--- src/rtl/hazard_pkg.sv ---
// Shared encodings and base latency for the hazard scoreboard.
// Pure definitions: no state, so no latency or backpressure.
package hazard_pkg;

  localparam int BASE_LAT = 3;

  typedef enum logic [1:0] {
    CLS_ALU  = 2'd0,
    CLS_LOAD = 2'd1,
    CLS_MUL  = 2'd2,
    CLS_RSVD = 2'd3
  } issue_class_t;

  typedef enum logic [1:0] {
    FWD_RF      = 2'd0,
    FWD_MEM     = 2'd1,
    FWD_WB      = 2'd2,
    FWD_WB_LAST = 2'd3
  } fwd_sel_t;

  typedef struct packed {
    logic     stall;
    fwd_sel_t sel;
  } src_res_t;

endpackage

--- src/rtl/sb_entry.sv ---
// One register's pending write: countdown loaded on issue, decremented every edge.
// State visible the cycle after load; has no backpressure of its own.
module sb_entry
  import hazard_pkg::*;
#(
  parameter int CNT_W = 4
) (
  input  logic             clk,
  input  logic             rst,
  input  logic             load,
  input  logic [CNT_W-1:0] load_cnt,
  input  issue_class_t     load_cls,
  output logic             pending,
  output logic [CNT_W-1:0] cnt,
  output issue_class_t     cls,
  output logic             pending_next
);

  logic [CNT_W-1:0] cnt_next;

  always_comb begin
    cnt_next = cnt;
    if (load) begin
      cnt_next = load_cnt;
    end else if (pending) begin
      cnt_next = cnt - 1'b1;
    end
  end

  assign pending_next = (cnt_next != '0);

  always_ff @(posedge clk) begin
    if (rst) begin
      pending <= 1'b0;
      cnt     <= '0;
      cls     <= CLS_ALU;
    end else begin
      pending <= pending_next;
      cnt     <= cnt_next;
      if (load) begin
        cls <= load_cls;
      end
    end
  end

endmodule

--- src/rtl/hazard_scoreboard.sv ---
// In-order issue scoreboard: comb stall; registered fwd selects / pending count one edge after issue.
// Stall holds decode while counters keep draining. HAZARD_FORWARDING_EN enables operand bypass.
module hazard_scoreboard
  import hazard_pkg::*;
#(
  parameter int NREGS     = 32,
  parameter int MUL_EXTRA = 2,
  parameter int CNT_W     = 4
) (
  input  logic                     clk,
  input  logic                     rst,
  input  logic                     issue_valid,
  input  logic [$clog2(NREGS)-1:0] issue_a_reg,
  input  logic [$clog2(NREGS)-1:0] issue_b_reg,
  input  logic                     issue_uses_b,
  input  logic                     issue_wb_en,
  input  logic [$clog2(NREGS)-1:0] issue_wb_reg,
  input  logic [1:0]               issue_class,
  output logic                     stall,
  output logic [1:0]               fwd_a_sel,
  output logic [1:0]               fwd_b_sel,
  output logic [$clog2(NREGS):0]   pending_count
);

  localparam int RW = $clog2(NREGS);

  logic [NREGS-1:0] pend;
  logic [NREGS-1:0] pend_next;
  logic [CNT_W-1:0] cnt   [NREGS];
  issue_class_t     cls   [NREGS];

  logic [CNT_W-1:0] new_cnt;
  logic             wb_live;
  logic             waw;
  logic             accept;
  src_res_t         res_a;
  src_res_t         res_b;
  logic [RW:0]      pop;

  // Register 0 never has a pending write.
  assign pend[0]      = 1'b0;
  assign pend_next[0] = 1'b0;
  assign cnt[0]       = '0;
  assign cls[0]       = CLS_ALU;

  assign new_cnt = (issue_class == CLS_MUL) ? CNT_W'(BASE_LAT + MUL_EXTRA) : CNT_W'(BASE_LAT);
  assign wb_live = issue_wb_en && (issue_wb_reg != '0);

  for (genvar i = 1; i < NREGS; i++) begin : g_entry
    sb_entry #(.CNT_W(CNT_W)) u_entry (
      .clk          (clk),
      .rst          (rst),
      .load         (accept && wb_live && (issue_wb_reg == RW'(i))),
      .load_cnt     (new_cnt),
      .load_cls     (issue_class_t'(issue_class)),
      .pending      (pend[i]),
      .cnt          (cnt[i]),
      .cls          (cls[i]),
      .pending_next (pend_next[i])
    );
  end

  // cnt counts edges until the producer's value lands in the RF; 3 = in MEM, 2 = in WB, 1 = just written.
  function automatic src_res_t resolve(input logic p, input logic [CNT_W-1:0] c, input issue_class_t k);
    src_res_t r;
    r.stall = 1'b0;
    r.sel   = FWD_RF;
    if (p) begin
      if (c > CNT_W'(BASE_LAT)) begin
        r.stall = 1'b1;
      end else if (c == CNT_W'(BASE_LAT)) begin
        if (k == CLS_LOAD) r.stall = 1'b1;
        else               r.sel   = FWD_MEM;
      end else if (c == CNT_W'(2)) begin
        r.sel = FWD_WB;
      end else begin
        r.sel = FWD_WB_LAST;
      end
    end
`ifdef HAZARD_FORWARDING_EN
    return r;
`else
    // Without bypass any source that would have needed a forward must wait for the RF.
    r.stall = r.stall || (r.sel != FWD_RF);
    r.sel   = FWD_RF;
    return r;
`endif
  endfunction

  assign res_a = resolve(pend[issue_a_reg], cnt[issue_a_reg], cls[issue_a_reg]);
  assign res_b = resolve(pend[issue_b_reg], cnt[issue_b_reg], cls[issue_b_reg]);

  // A younger write must not finish before an older one still in flight.
  assign waw = wb_live && pend[issue_wb_reg] && (new_cnt < cnt[issue_wb_reg]);

  assign stall  = issue_valid && (res_a.stall || (issue_uses_b && res_b.stall) || waw);
  assign accept = issue_valid && !stall;

  always_comb begin
    pop = '0;
    for (int i = 0; i < NREGS; i++) begin
      pop = pop + {{RW{1'b0}}, pend_next[i]};
    end
  end

  always_ff @(posedge clk) begin
    if (rst) begin
      fwd_a_sel     <= FWD_RF;
      fwd_b_sel     <= FWD_RF;
      pending_count <= '0;
    end else begin
      fwd_a_sel     <= accept ? res_a.sel : FWD_RF;
      fwd_b_sel     <= (accept && issue_uses_b) ? res_b.sel : FWD_RF;
      pending_count <= pop;
    end
  end

endmodule

--- config.mk ---
export PLATFORM = ihp-sg13g2
export DESIGN_NAME = hazard_scoreboard
export DESIGN_NICKNAME = d
export VERILOG_FILES = /design/src/rtl/hazard_pkg.sv /design/src/rtl/sb_entry.sv /design/src/rtl/hazard_scoreboard.sv
export SDC_FILE = /design/constraint.sdc
export NUM_CORES = 1
export LEC_CHECK = 0
export ABC_AREA = 1
export ABC_CLOCK_PERIOD_IN_PS = 8580
export BUFFER_PORTS_ARGS = -buffer_cell sg13g2_buf_4
export CAP_MARGIN = 20
export CELL_PAD_IN_SITES_DETAIL_PLACEMENT = 1
export CELL_PAD_IN_SITES_GLOBAL_PLACEMENT = 1
export CORE_ASPECT_RATIO = 1.75
export CORE_MARGIN = 25
export CORE_UTILIZATION = 52
export DETAILED_ROUTE_END_ITERATION = 8
export GPL_TIMING_DRIVEN = 0
export PLACE_DENSITY = 0.95
export SETUP_SLACK_MARGIN = 0.2
export SLEW_MARGIN = 15
export SYNTH_ARGS = -nofsm -noshare
export SYNTH_HDL_FRONTEND = slang
export SYNTH_SLANG_ARGS = --single-unit
--- constraint.sdc ---
create_clock -name clk -period 8.58 [get_ports clk]
set_input_delay 1.716 -clock clk [delete_from_list [all_inputs] [get_ports clk]]
set_output_delay 1.716 -clock clk [all_outputs]
set_load 0.1 [all_outputs]
--- ihp-sg13g2_excerpts/config.mk ---
# From ihp-sg13g2/config.mk (excerpt)
# The design's config.mk overrides what is set with ?=.
export DONT_USE_CELLS += \
sg13g2_lgcp_1 \
sg13g2_sighold \
sg13g2_slgcp_1 \
sg13g2_dfrbp_2
export IO_PLACER_V ?= Metal2
export IO_PLACER_H ?= Metal3
export CORE_MARGIN ?= 17.5
export PLACE_DENSITY ?= 0.65
export MIN_ROUTING_LAYER    ?= Metal2
export MAX_ROUTING_LAYER    ?= Metal5
--- ihp-sg13g2_excerpts/tech.lef ---
# From ihp-sg13g2/lef/sg13g2_tech.lef (excerpt)
LAYER Metal2
  TYPE ROUTING ;
  DIRECTION VERTICAL ;
  PITCH 0.48 ;
  WIDTH 0.20 ;
END Metal2
LAYER Metal3
  TYPE ROUTING ;
  DIRECTION HORIZONTAL ;
  PITCH 0.42 ;
  WIDTH 0.20 ;
END Metal3
LAYER Metal4
  TYPE ROUTING ;
  DIRECTION VERTICAL ;
  PITCH 0.48 ;
  WIDTH 0.20 ;
END Metal4
LAYER Metal5
  TYPE ROUTING ;
  DIRECTION HORIZONTAL ;
  PITCH 0.42 ;
  WIDTH 0.20 ;
END Metal5
# From ihp-sg13g2/lef/sg13g2_stdcell.lef (excerpt)
SITE CoreSite
  CLASS CORE ;
  SIZE 0.48 BY 3.78 ;
END CoreSite
--- ihp-sg13g2_excerpts/setRC.tcl ---
# From ihp-sg13g2/setRC.tcl (excerpt)
# kohm/um and pF/um, for estimates until the routed wires are extracted.
set_layer_rc -layer Metal2 -resistance 2.53519E-03 -capacitance 1.69121E-04
set_layer_rc -layer Metal3 -resistance 1.54329E-03 -capacitance 1.82832E-04
set_layer_rc -layer Metal4 -resistance 6.31424E-04 -capacitance 1.66454E-04
set_layer_rc -layer Metal5 -resistance 6.84051E-04 -capacitance 8.57431E-05
set_wire_rc -signal -resistance 2.07259E-03 -capacitance 1.73072E-04
set_wire_rc -clock -resistance 2.48603E-03 -capacitance 1.44812E-04
--- ihp-sg13g2_excerpts/cells.lib ---
/* Parts of the Liberty data used for synthesis and timing (excerpt, values as in the source). It
   holds, for a selection of cell families, the type with the most instances after synthesis of run
   1. Some cells of the worst setup path after layout of run 1 are included. Delay tables are given
   for some arcs of that path. Other cells, attributes and tables are omitted. */
/* ihp-sg13g2/lib/sg13g2_stdcell_typ_1p20V_25C.lib */
library (sg13g2_stdcell_typ_1p20V_25C) {
  delay_model : table_lookup;
  capacitive_load_unit (1,pf);
  leakage_power_unit : "1pW";
  time_unit : "1ns";
  voltage_unit : "1V";
  input_threshold_pct_fall : 50;
  input_threshold_pct_rise : 50;
  nom_temperature : 25;
  nom_voltage : 1.2;
  output_threshold_pct_fall : 50;
  output_threshold_pct_rise : 50;
  slew_lower_threshold_pct_fall : 20;
  slew_lower_threshold_pct_rise : 20;
  slew_upper_threshold_pct_fall : 80;
  slew_upper_threshold_pct_rise : 80;
  operating_conditions (sg13g2_stdcell_typ_1p20V_25C) {
    process : 1;
    temperature : 25;
    voltage : 1.2;
  }
  lu_table_template (TIMING_DELAY_7x7ds1) {
    variable_1 : input_net_transition;
    variable_2 : total_output_net_capacitance;
  }
  cell (sg13g2_buf_8) {
    area : 23.5872;
    pin (X) {
      direction : "output";
      function : "A";
      max_capacitance : 2.4;
      timing () {
        related_pin : "A";
        timing_sense : positive_unate;
        timing_type : combinational;
        cell_fall (TIMING_DELAY_7x7ds1) {
          index_1 ("0.0186, 0.0966, 0.174, 0.3294, 0.6408, 1.263, 2.5074");
          index_2 ("0.001, 0.1872, 0.312, 0.5184, 0.864, 1.44, 2.4");
          values ( \
            "0.0630408, 0.128584, 0.164302, 0.222447, 0.319423, 0.480942, 0.749679", \
            "0.100198, 0.166951, 0.202729, 0.260967, 0.357986, 0.519298, 0.787991", \
            "0.124937, 0.193854, 0.229647, 0.287936, 0.384826, 0.546217, 0.814808", \
            "0.160674, 0.234479, 0.270332, 0.328381, 0.425315, 0.58644, 0.855168", \
            "0.209615, 0.292884, 0.329405, 0.386781, 0.483137, 0.643491, 0.912004", \
            "0.270826, 0.368124, 0.405768, 0.465241, 0.5607, 0.720198, 0.98756", \
            "0.347584, 0.465706, 0.509064, 0.569767, 0.666411, 0.82741, 1.09411" \
          );
        }
      }
    }
    pin (A) {
      direction : "input";
      capacitance : 0.00856578;
    }
  }
  cell (sg13g2_inv_1) {
    area : 5.4432;
    cell_leakage_power : 63.0032;
    pin (Y) {
      direction : "output";
      function : "!(A)";
      max_capacitance : 0.3;
    }
    pin (A) {
      direction : "input";
      capacitance : 0.00286745;
    }
  }
  cell (sg13g2_nand2_1) {
    area : 7.2576;
    cell_leakage_power : 81.2456;
    pin (Y) {
      direction : "output";
      function : "!(A*B)";
      max_capacitance : 0.3;
    }
    pin (A) {
      direction : "input";
      capacitance : 0.00288593;
    }
    pin (B) {
      direction : "input";
      capacitance : 0.00297812;
    }
  }
  cell (sg13g2_nand3_1) {
    area : 9.072;
    pin (Y) {
      direction : "output";
      function : "!(A*B*C)";
      max_capacitance : 0.3;
      timing () {
        related_pin : "A";
        timing_sense : negative_unate;
        timing_type : combinational;
        cell_rise (TIMING_DELAY_7x7ds1) {
          index_1 ("0.0186, 0.0966, 0.174, 0.3294, 0.6408, 1.263, 2.5074");
          index_2 ("0.001, 0.0234, 0.039, 0.0648, 0.108, 0.18, 0.3");
          values ( \
            "0.0256186, 0.0893872, 0.132626, 0.204086, 0.323584, 0.523091, 0.854981", \
            "0.0492942, 0.132368, 0.176997, 0.248766, 0.368561, 0.568178, 0.900278", \
            "0.0610425, 0.166523, 0.216295, 0.290763, 0.410918, 0.610094, 0.942383", \
            "0.0764684, 0.219743, 0.282208, 0.3685, 0.496372, 0.6983, 1.03041", \
            "0.093772, 0.296743, 0.380926, 0.493789, 0.64748, 0.868578, 1.20932", \
            "0.109851, 0.394886, 0.516224, 0.669968, 0.874703, 1.14801, 1.53438", \
            "0.116703, 0.512206, 0.685813, 0.909425, 1.19502, 1.56868, 2.06045" \
          );
        }
      }
    }
    pin (A) {
      direction : "input";
      capacitance : 0.00287977;
    }
    pin (B) {
      direction : "input";
      capacitance : 0.00300949;
    }
    pin (C) {
      direction : "input";
      capacitance : 0.00297917;
    }
  }
  cell (sg13g2_nor2_1) {
    area : 7.2576;
    cell_leakage_power : 82.9235;
    pin (Y) {
      direction : "output";
      function : "!(A+B)";
      max_capacitance : 0.3;
    }
    pin (A) {
      direction : "input";
      capacitance : 0.00304068;
    }
    pin (B) {
      direction : "input";
      capacitance : 0.00291906;
    }
  }
  cell (sg13g2_nor2_2) {
    area : 10.8864;
    pin (Y) {
      direction : "output";
      function : "!(A+B)";
      max_capacitance : 0.3;
      timing () {
        related_pin : "A";
        timing_sense : negative_unate;
        timing_type : combinational;
        cell_rise (TIMING_DELAY_7x7ds1) {
          index_1 ("0.0186, 0.0966, 0.174, 0.3294, 0.6408, 1.263, 2.5074");
          index_2 ("0.001, 0.0234, 0.039, 0.0648, 0.108, 0.18, 0.3");
          values ( \
            "0.0393946, 0.106203, 0.15156, 0.226241, 0.351065, 0.55913, 0.905332", \
            "0.0627281, 0.136898, 0.183051, 0.258155, 0.383367, 0.591488, 0.938075", \
            "0.0745904, 0.16073, 0.209575, 0.286174, 0.411712, 0.620061, 0.966714", \
            "0.0886413, 0.198483, 0.254663, 0.338018, 0.468399, 0.678387, 1.02547", \
            "0.103554, 0.253653, 0.325128, 0.424193, 0.570256, 0.792368, 1.14477", \
            "0.12346, 0.326083, 0.422011, 0.551189, 0.728166, 0.984079, 1.36435", \
            "0.151259, 0.4223, 0.551574, 0.725507, 0.961217, 1.27751, 1.72753" \
          );
        }
      }
    }
    pin (A) {
      direction : "input";
      capacitance : 0.00580332;
    }
    pin (B) {
      direction : "input";
      capacitance : 0.00560432;
    }
  }
}
# The excerpt's cells in the synthesized netlist of run 1

Instances and area:

| cell type        | count | area (um^2) |
|---|---|---|
| nor2_1           | 259   | 1879.7 |
| nand2_1          | 247   | 1792.6 |
| inv_1            | 167   | 909.0 |
| nand3_1          | 140   | 1270.1 |
| nor2_2           | 38    | 413.7 |
| buf_8            | 19    | 448.2 |
| other types (35) | 712   | 13980.7 |
| total            | 1582  | 20694.0 |

# Cell delays on the worst setup path of the routed design of run 1

Extracted parasitics: loads include the wires, and delays are computed at the effective capacitance, not at the whole load.

Path kind: input port to flip-flop
Arrival at the input port: 1.7160 ns

Arc by arc:

| cell type         | arc     | edge in and out | wire delay to the input (ns) | input slew (ns) | load (pF) | cell delay (ns) |
|---|---|---|---|---|---|---|
| buf_16            | A -> X  | rise -> rise    | 0.0003                       | 0.0007          | 0.0140    | 0.0499 |
| buf_1             | A -> X  | rise -> rise    | 0.0001                       | 0.0167          | 0.0747    | 0.2562 |
| nor2_2            | A -> Y  | rise -> fall    | 0.0028                       | 0.3075          | 0.0093    | 0.1073 |
| buf_8             | A -> X  | fall -> fall    | 0.0000                       | 0.0728          | 0.0251    | 0.0973 |
| buf_1             | A -> X  | fall -> fall    | 0.0004                       | 0.0263          | 0.0885    | 0.2539 |
| buf_16            | A -> X  | fall -> fall    | 0.0041                       | 0.2766          | 0.0368    | 0.1551 |
| buf_1             | A -> X  | fall -> fall    | 0.0011                       | 0.0340          | 0.0847    | 0.2490 |
| a22oi_1           | A1 -> Y | fall -> rise    | 0.0010                       | 0.2649          | 0.0226    | 0.2685 |
| nand2_1           | A -> Y  | rise -> fall    | 0.0009                       | 0.2462          | 0.0058    | 0.1065 |
| nand2_1           | A -> Y  | fall -> rise    | 0.0001                       | 0.0792          | 0.0040    | 0.0497 |
| nand2_1           | B -> Y  | rise -> fall    | 0.0000                       | 0.0378          | 0.0098    | 0.0787 |
| nor2_2            | A -> Y  | fall -> rise    | 0.0001                       | 0.0678          | 0.0039    | 0.0634 |
| [... 23 more ...] | n/a     | n/a             | n/a                          | n/a             | n/a       | n/a |
| nand3_1           | B -> Y  | fall -> rise    | 0.0002                       | 0.1822          | 0.0054    | 0.0929 |
| nand3_1           | B -> Y  | rise -> fall    | 0.0001                       | 0.0680          | 0.0197    | 0.1868 |
| nand2_1           | B -> Y  | fall -> rise    | 0.0002                       | 0.1831          | 0.0114    | 0.1153 |
| nand2_1           | A -> Y  | rise -> fall    | 0.0002                       | 0.0863          | 0.0067    | 0.0779 |
| nand3_1           | A -> Y  | fall -> rise    | 0.0001                       | 0.0590          | 0.0113    | 0.0718 |
| a21oi_2           | A1 -> Y | rise -> fall    | 0.0001                       | 0.0720          | 0.0150    | 0.0877 |
| o21ai_1           | A2 -> Y | fall -> rise    | 0.0002                       | 0.0706          | 0.0152    | 0.1803 |
| nand2_2           | A -> Y  | rise -> fall    | 0.0002                       | 0.1807          | 0.0096    | 0.0889 |
| nand2_2           | A -> Y  | fall -> rise    | 0.0001                       | 0.0648          | 0.0109    | 0.0488 |
| nand2_2           | A -> Y  | rise -> fall    | 0.0001                       | 0.0417          | 0.0124    | 0.0606 |
| nand2_2           | A -> Y  | fall -> rise    | 0.0000                       | 0.0546          | 0.0066    | 0.0385 |
| nor2_2            | B -> Y  | rise -> fall    | 0.0000                       | 0.0663          | 0.0072    | 0.0425 |

Arrival time: 7.3531 ns
Required time: 8.8504 ns
Path slack: 1.4973 ns

==> impl_metrics.sql, run 1 <==
INSERT INTO impl_metrics (metric_group, metric, value, unit) VALUES
('outcome', 'status', 'finished with violations', ''),
('outcome', 'failed_checks', 'max-fanout violations', ''),
('min_path', 'min_to', 'g_entry[23].u_entry.cnt[3]', ''),
('routing', 'metal3_wirelength', '21200', 'um'),
('min_path', 'min_path_type', 'reg -> reg', ''),
('die', 'floorplan.initialDensity', '52.8', '%'),
('synth', 'synth_warnings', '1', ''),
('final_layout', 'nets', '1883', ''),
('clock_network', 'cts_made_buffers', '49', ''),
('setup_path', 'setup.worst_path.start_class', 'primary input', ''),
('sta', 'fanout_violations', '1', ''),
('global_routing', 'grt_pass1_vias', '11411', ''),
('synth', 'average_size_of_a_mapped_cell', '13.1', 'sq um'),
('routing', 'route.top_layer_used', 'Metal5', ''),
('sta', 'setup-violations-final', '0', ''),
('setup_path', 'timing.critical_path.max_delay_family', 'simple AND/OR/NAND/NOR gates', ''),
('clock_network', 'clkSlewWorstSetupHoldPaths', '30', 'ps'),
('synth', 'netlist.top_cell.by_area', 'sg13g2_dfrbpq_1', ''),
('setup_path', 'reg2reg_from', 'g_entry[31].u_entry.pending', ''),
('setup_path', 'timing.critical_path.from', 'issue_wb_reg[1]', ''),
('sta', 'worst_pin_slew', '556', 'ps'),
('placed_design', 'port_buffers', '18', ''),
('sta', 'slew_headroom', '77.8', '%'),
('clock_network', 'worstSkewPairLatency', '390', 'ps'),
('clock_network', 'cts_tree', 'done', ''),
('routing', 'drt-pass1-iter-count', '5', ''),
('routing', 'wirelength_metal2', '32700', 'um'),
('placed_design', 'placed_area', '22500', 'sq um'),
('routing', 'wl_per_cell', '34.4', 'um'),
('die', 'die_y', '314', 'um'),
('setup_path', 'slowest_stage', 'sg13g2_a22oi_1', ''),
('routing', 'routed_wirelength', '63900', 'um'),
('setup_path', 'regToRegSetupSlack', '3680', 'ps'),
('sta', 'final_report_hold_violation_count', '0', ''),
('die', 'fp-row-count', '69', ''),
('global_routing', 'grt.overflow.total', '0', ''),
('global_routing', 'grt_start_max_net_pins', '17', ''),
('final_layout', 'area.growth.synth_to_final', '15.9', '%'),
('sta', 'timing.final.crit_period', '7080', 'ps'),
('setup_path', 'worstPathBufferInverterCount', '9', ''),
('die', 'floorplan.io_pins', '33', ''),
('die', 'core_region_area', '39200', 'sq um'),
('final_layout', 'layout-drive-gt1-share', '12.0', '%'),
('routing', 'first_iter_violations', '1277', ''),
('setup_path', 'critical_path_class', 'in -> reg', ''),
('final_layout', 'final_cell_area', '24000', 'sq um'),
('sta', 'final.setup.worst_slack', '1500', 'ps'),
('die', 'fp.dieW', '201', 'um'),
('setup_path', 'cpPeakStageDelay', '270', 'ps'),
('job', 'drv_cap', '0', ''),
('routing', 'total_drc_errors_in_the_routed_layout', '0', ''),
('synth', 'synth_common_cells', 'sg13g2_nor2_1 (259), sg13g2_nand2_1 (247), sg13g2_inv_1 (167)', ''),
('synth', 'synth.lib_cells_used.distinct', '41', ''),
('synth', 'synth_top_area_share', '37.9', '%'),
('setup_path', 'required', '8850', 'ps'),
('setup_path', 'regToRegEndpoint', 'pending_count[3]', ''),
('global_routing', 'globalRouteTotalUtil', '13.6', '%'),
('synth', 'leading_post_synthesis_cells_by_cell_area', 'sg13g2_dfrbpq_1 (38%), sg13g2_nor2_1 (9.1%), sg13g2_nand2_1 (8.7%), sg13g2_nand3_1 (6.1%), sg13g2_xnor2_1 (5.0%)', ''),
('min_path', 'min_path_cells', '1', ''),
('setup_path', 'critical_path_peak_fanout', '8', ''),
('routing', 'vias', '12081', ''),
('clock_network', 'cts-root-to-sink-buffers', '3', ''),
('synth', 'post-synth-top-count-cell', 'sg13g2_nor2_1', ''),
('synth', 'yosys_most_used_dff', 'sg13g2_dfrbpq_1', ''),
('setup_path', 'reg2regPathDepth', '39', ''),
('sta', 'max_freq', '141', 'MHz'),
('global_routing', 'grt_first_pass_wirelength', '92500', 'um'),
('min_path', 'worstHoldStart', 'g_entry[23].u_entry.cnt[3]', ''),
('routing', 'antenna_violating_nets_post_route', '0', ''),
('sta', 'final.setup_skew', '8.28', 'ps'),
('synth', 'netlist_instances', '1582', '');
-- final cells by class --
cell class                 count  area, sq um
tie                          165         1200
multi-input combinational   1180        10900
fill                        2883        15200
buffer                        56          911
inverter                     184         1080
timing repair buffer          65          602
sequential                   160         7840
clock buffer                  49         1500
-- cells in the final DEF (no fill, tap or decap), types with 2 or more instances in the layout --
master           count
sg13g2_nand2b_2      2
sg13g2_a22oi_1      29
sg13g2_inv_2        11
sg13g2_inv_8         3
sg13g2_tiehi       160
sg13g2_and3_1       15
sg13g2_dfrbpq_1    160
sg13g2_nand3b_1      3
sg13g2_xnor2_1      71
sg13g2_inv_1       167
sg13g2_a221oi_1      4
sg13g2_nor3_1       39
sg13g2_nor2b_1      25
sg13g2_nor4_1        2
sg13g2_buf_8        52
sg13g2_nor2_1      259
sg13g2_nand2_2      49
sg13g2_nor2_2       38
sg13g2_nand2_1     247
sg13g2_nand3_1     140
sg13g2_buf_2         3
sg13g2_tielo         5
sg13g2_o21ai_1      58
sg13g2_buf_16       20
sg13g2_a21oi_2       7
sg13g2_nor2b_2       8
sg13g2_buf_1        72
sg13g2_xor2_1       44
sg13g2_a21o_1        6
sg13g2_nand2b_1     18
sg13g2_and2_1       18
sg13g2_inv_4         3
sg13g2_nand4_1       6
sg13g2_buf_4        23
sg13g2_a21oi_1      86
-- state kept, by name, indices dropped and copies added (netlist names) --
name and flops:
g_entry.u_entry.pending 31, pending_count 5, g_entry.u_entry.cnt 124
-- cells by family (layout without fill, tap and decap cells) --
family | count (synthesis) | after routing | synth area share [%]
and+or+nand+nor | 874 | 874 | 35.3
buffers and inverters | 240 | 354 | 9.60
AOI/OAI and AO/OA | 191 | 191 | 9.04
DFF | 160 | 160 | 37.9
xor gates and xnor gates | 115 | 115 | 8.07
other | 2 | 165 | 0.0701
-- per-layer routing --
| layer | up-vias | track usage [%] |
|---|---|---|
| Metal1 | 5563 | - |
| Metal2 | 5709 | 36.6 |
| Metal3 | 796 | 16.0 |
| Metal4 | 13 | 4.57 |
| Metal5 | - | 0 |
-- stage by stage --
| step | utilization (%) | std cells |
|---|---|---|
| 2_1_floorplan | - | 1745 |
| 3_3_place_gp | 56.5 | 1763 |
| 3_5_place_dp | 57.4 | 1810 |
| 4_1_cts | 61.2 | 1859 |
| 5_1_grt | 61.2 | 1859 |
| 6_report | 61.2 | 1859 |
-- how the worst max path moves through the flow --
stage / to / slack [ps] / depth (start not counted)
6_report: pending_count[3] / 1500 / 47
3_3_place_gp: pending_count[4] / 2740 / 41
4_1_cts: pending_count[3] / 1660 / 47
2_1_floorplan: pending_count[4] / 3670 / 43
3_5_place_dp: pending_count[3] / 1370 / 47
5_1_grt: pending_count[3] / 1250 / 47
Power of run 1 is not shown: default switching activity piles up to over one toggle a cycle in this logic, so the estimate is an artifact.
==> run 2, diff against run 1 <==
Settings changed: ABC_CLOCK_PERIOD_IN_PS 8580 to 7100, CORE_UTILIZATION 52 to 48, PLACE_DENSITY 0.95 to 0.9.
Clock period 8.58 ns to 7.1 ns, I/O delays scaled along.
==> run 2 against run 1 <==
The flow still finishes with violations (max-fanout violations); global-route usage decreased by 1.4 points; count of clock-buffer cells in the layout did not move; cell area about the same; non-clock buffer count increased by 1; final cell count about the same; sequential share of layout area about the same; die area up 6.6%; worst setup slack got worse by 770 ps; first-iteration DRC count shrank 12%; routed wire length is 4.3% lower; utilization down 4.8 points; register-to-register slack got worse by 1100 ps; largest cell class unchanged.
==> impl_metrics.sql, run 2 (synthesis results as in run 1) <==
INSERT INTO impl_metrics (metric_group, metric, value, unit) VALUES
('final_layout', 'area.growth.synth_to_final', '16.0', '%'),
('sta', 'layout_worst_path_cycle_share', '89.7', '%'),
('placed_design', 'placed_area', '22500', 'sq um'),
('routing', 'antenna_violating_nets_post_route', '0', ''),
('clock_network', 'cts-root-buf', 'sg13g2_buf_8', ''),
('die', 'die_y', '325', 'um'),
('placed_design', 'port_buffers', '18', ''),
('global_routing', 'grt_pass1_vias', '11092', ''),
('clock_network', 'worstSkewPairLatency', '390', 'ps'),
('routing', 'viasPerCell', '6.22', ''),
('final_layout', 'final_cell_area', '24000', 'sq um'),
('die', 'fp.dieW', '207', 'um'),
('clock_network', 'clkSlewWorstSetupHoldPaths', '30', 'ps'),
('clock_network', 'number_of_clock_sinks', '160', ''),
('sta', 'final.setup_skew', '14.4', 'ps'),
('routing', 'metal3_wirelength', '20000', 'um'),
('routing', 'vias', '11560', ''),
('placed_design', 'placed_cells', '1810', ''),
('clock_network', 'cts_tree', 'done', ''),
('final_layout', 'largest_register', 'g_entry.u_entry.cnt', ''),
('setup_path', 'setup.worst_path.start_class', 'primary input', ''),
('placed_design', 'routability_congestion_estimate', '0.557', ''),
('setup_path', 'cpPeakStageDelay', '290', 'ps'),
('global_routing', 'grt_start_max_net_pins', '17', ''),
('clock_network', 'cts_made_buffers', '49', ''),
('sta', 'fin_tns_setup', '0', 'ps'),
('final_layout', 'biggestRegsByFlops', 'g_entry.u_entry.cnt x124, g_entry.u_entry.pending x31, pending_count x5', ''),
('clock_network', 'cts_hold_repair.buffers', '0', ''),
('job', 'drv_cap', '0', ''),
('global_routing', 'grt_first_pass_wirelength', '88100', 'um'),
('die', 'fp-row-count', '72', ''),
('routing', 'routed_wirelength', '61100', 'um'),
('sta', 'slew_headroom', '81.0', '%'),
('final_layout', 'nets', '1884', ''),
('routing', 'wl_per_cell', '32.9', 'um'),
('sta', 'timing.final.max_slew_violations', '0', ''),
('routing', 'wl_metal4', '8570', 'um'),
('routing', 'drt-pass1-iter-count', '5', ''),
('final_layout', 'final_non_filler_cells', '1860', ''),
('final_layout', 'layout-drive-gt1-share', '12.2', '%'),
('sta', 'rsz0062_at_grt', 'no', ''),
('sta', 'worst_pin_slew', '475', 'ps'),
('die', 'tap_cells', '0', ''),
('global_routing', 'grt_antenna_before_repair', '0', ''),
('outcome', 'status', 'finished with violations', ''),
('routing', 'wirelength_metal2', '32500', 'um'),
('setup_path', 'required', '7370', 'ps'),
('min_path', 'min_path_type', 'reg -> reg', ''),
('setup_path', 'crit_arrival', '6640', 'ps'),
('routing', 'first_iter_violations', '1129', ''),
('placed_design', 'place.detailed.hpwl', '50300', 'um'),
('clock_network', 'htree_levels', '5', ''),
('final_layout', 'filler_cell_count', '3143', ''),
('final_layout', 'most-common-layout-cells', 'sg13g2_nor2_1 (259), sg13g2_nand2_1 (247), sg13g2_inv_1 (167), sg13g2_dfrbpq_1 (160), sg13g2_tiehi (160)', ''),
('final_layout', 'final_common_cell', 'sg13g2_nor2_1', ''),
('sta', 'timing.final.crit_period', '6370', 'ps'),
('die', 'floorplan.initialDensity', '48.6', '%'),
('die', 'fp.dieArea', '67200', 'sq um'),
('final_layout', 'antenna_cells_inserted', '0', ''),
('sta', 'fanout_violations', '1', ''),
('sta', 'max_freq', '157', 'MHz'),
('routing', 'total_drc_errors_in_the_routed_layout', '0', ''),
('outcome', 'failed_checks', 'max-fanout violations', ''),
('setup_path', 'critical_path_class', 'in -> reg', ''),
('die', 'core_region_area', '42600', 'sq um'),
('setup_path', 'slowest_stage', 'sg13g2_a22oi_1', ''),
('clock_network', 'cts-root-to-sink-buffers', '3', ''),
('placed_design', 'preCtsSetupSlack', '127', 'ps'),
('global_routing', 'globalRouteTotalUtil', '12.2', '%'),
('die', 'floorplan.io_pins', '33', ''),
('sta', 'final.setup.worst_slack', '730', 'ps'),
('setup_path', 'cpMostUsedCell', 'sg13g2_nand2_1', ''),
('final_layout', 'max_ffs_per_register', '124', ''),
('sta', 'final_report_hold_violation_count', '0', ''),
('setup_path', 'critical_path.endpoint_type', 'flip-flop', ''),
('setup_path', 'critical_path_peak_fanout', '8', ''),
('sta', 'setup-violations-final', '0', ''),
('global_routing', 'grt.overflow.total', '0', '');
[run 2: cell count changes in the layout (fill, tap and decap cells not counted), sizes merged]
cell  previous run  this run
buf            170       171
[run 2: through the flow]
step	hold slack, ps	utilization, %
final	337	56.4
after CTS	335	56.3
after global routing	363	56.4
after floorplan	290	-
after global placement	310	52.0
after detailed placement	330	52.8
[run 2: layer usage]
layer   vias up  part of all wire, %  track usage [%]
Metal3      644                   33             14.3
Metal4       12                   14             3.37
Metal1     5574                    -                -
Metal2     5330                   53             33.4
Metal5        -                0.070                0
[run 2: timing repair]
item                                    in CTS  in global routing
setup buffers                                0                  1
resized for setup                            0                  3
endpoints found under the setup margin       0                  3
[run 2: area by class of cell]
class | instances | area (sq um) | area share [%]
buffer | 56 | 911 | 3.79
clock buffer | 49 | 1500 | 6.27
inverter | 184 | 1080 | 4.48
multi-input combinational | 1180 | 10900 | 45.2
sequential | 160 | 7840 | 32.7
tie | 165 | 1200 | 4.99
timing repair buffer | 66 | 622 | 2.59
[run 2: worst paths after layout]
kind / start / to / slack (ps) / cells after the start
max: issue_wb_reg[1] / pending_count[3] / 730 / 47
min: g_entry[3].u_entry.cnt[3] / g_entry[3].u_entry.cnt[3] / 340 / 1
max reg2reg: g_entry[15].u_entry.pending / pending_count[3] / 2540 / 39
min reg2reg: g_entry[3].u_entry.cnt[3] / g_entry[3].u_entry.cnt[3] / 340 / 1
[run 2: worst max-delay path, delay by kind of cell]
family,cells,cell delay [ps]
buf+inv,10,1410
simple gates,33,3170
compound gates,4,640
Power of run 2 is left out for the same reason.
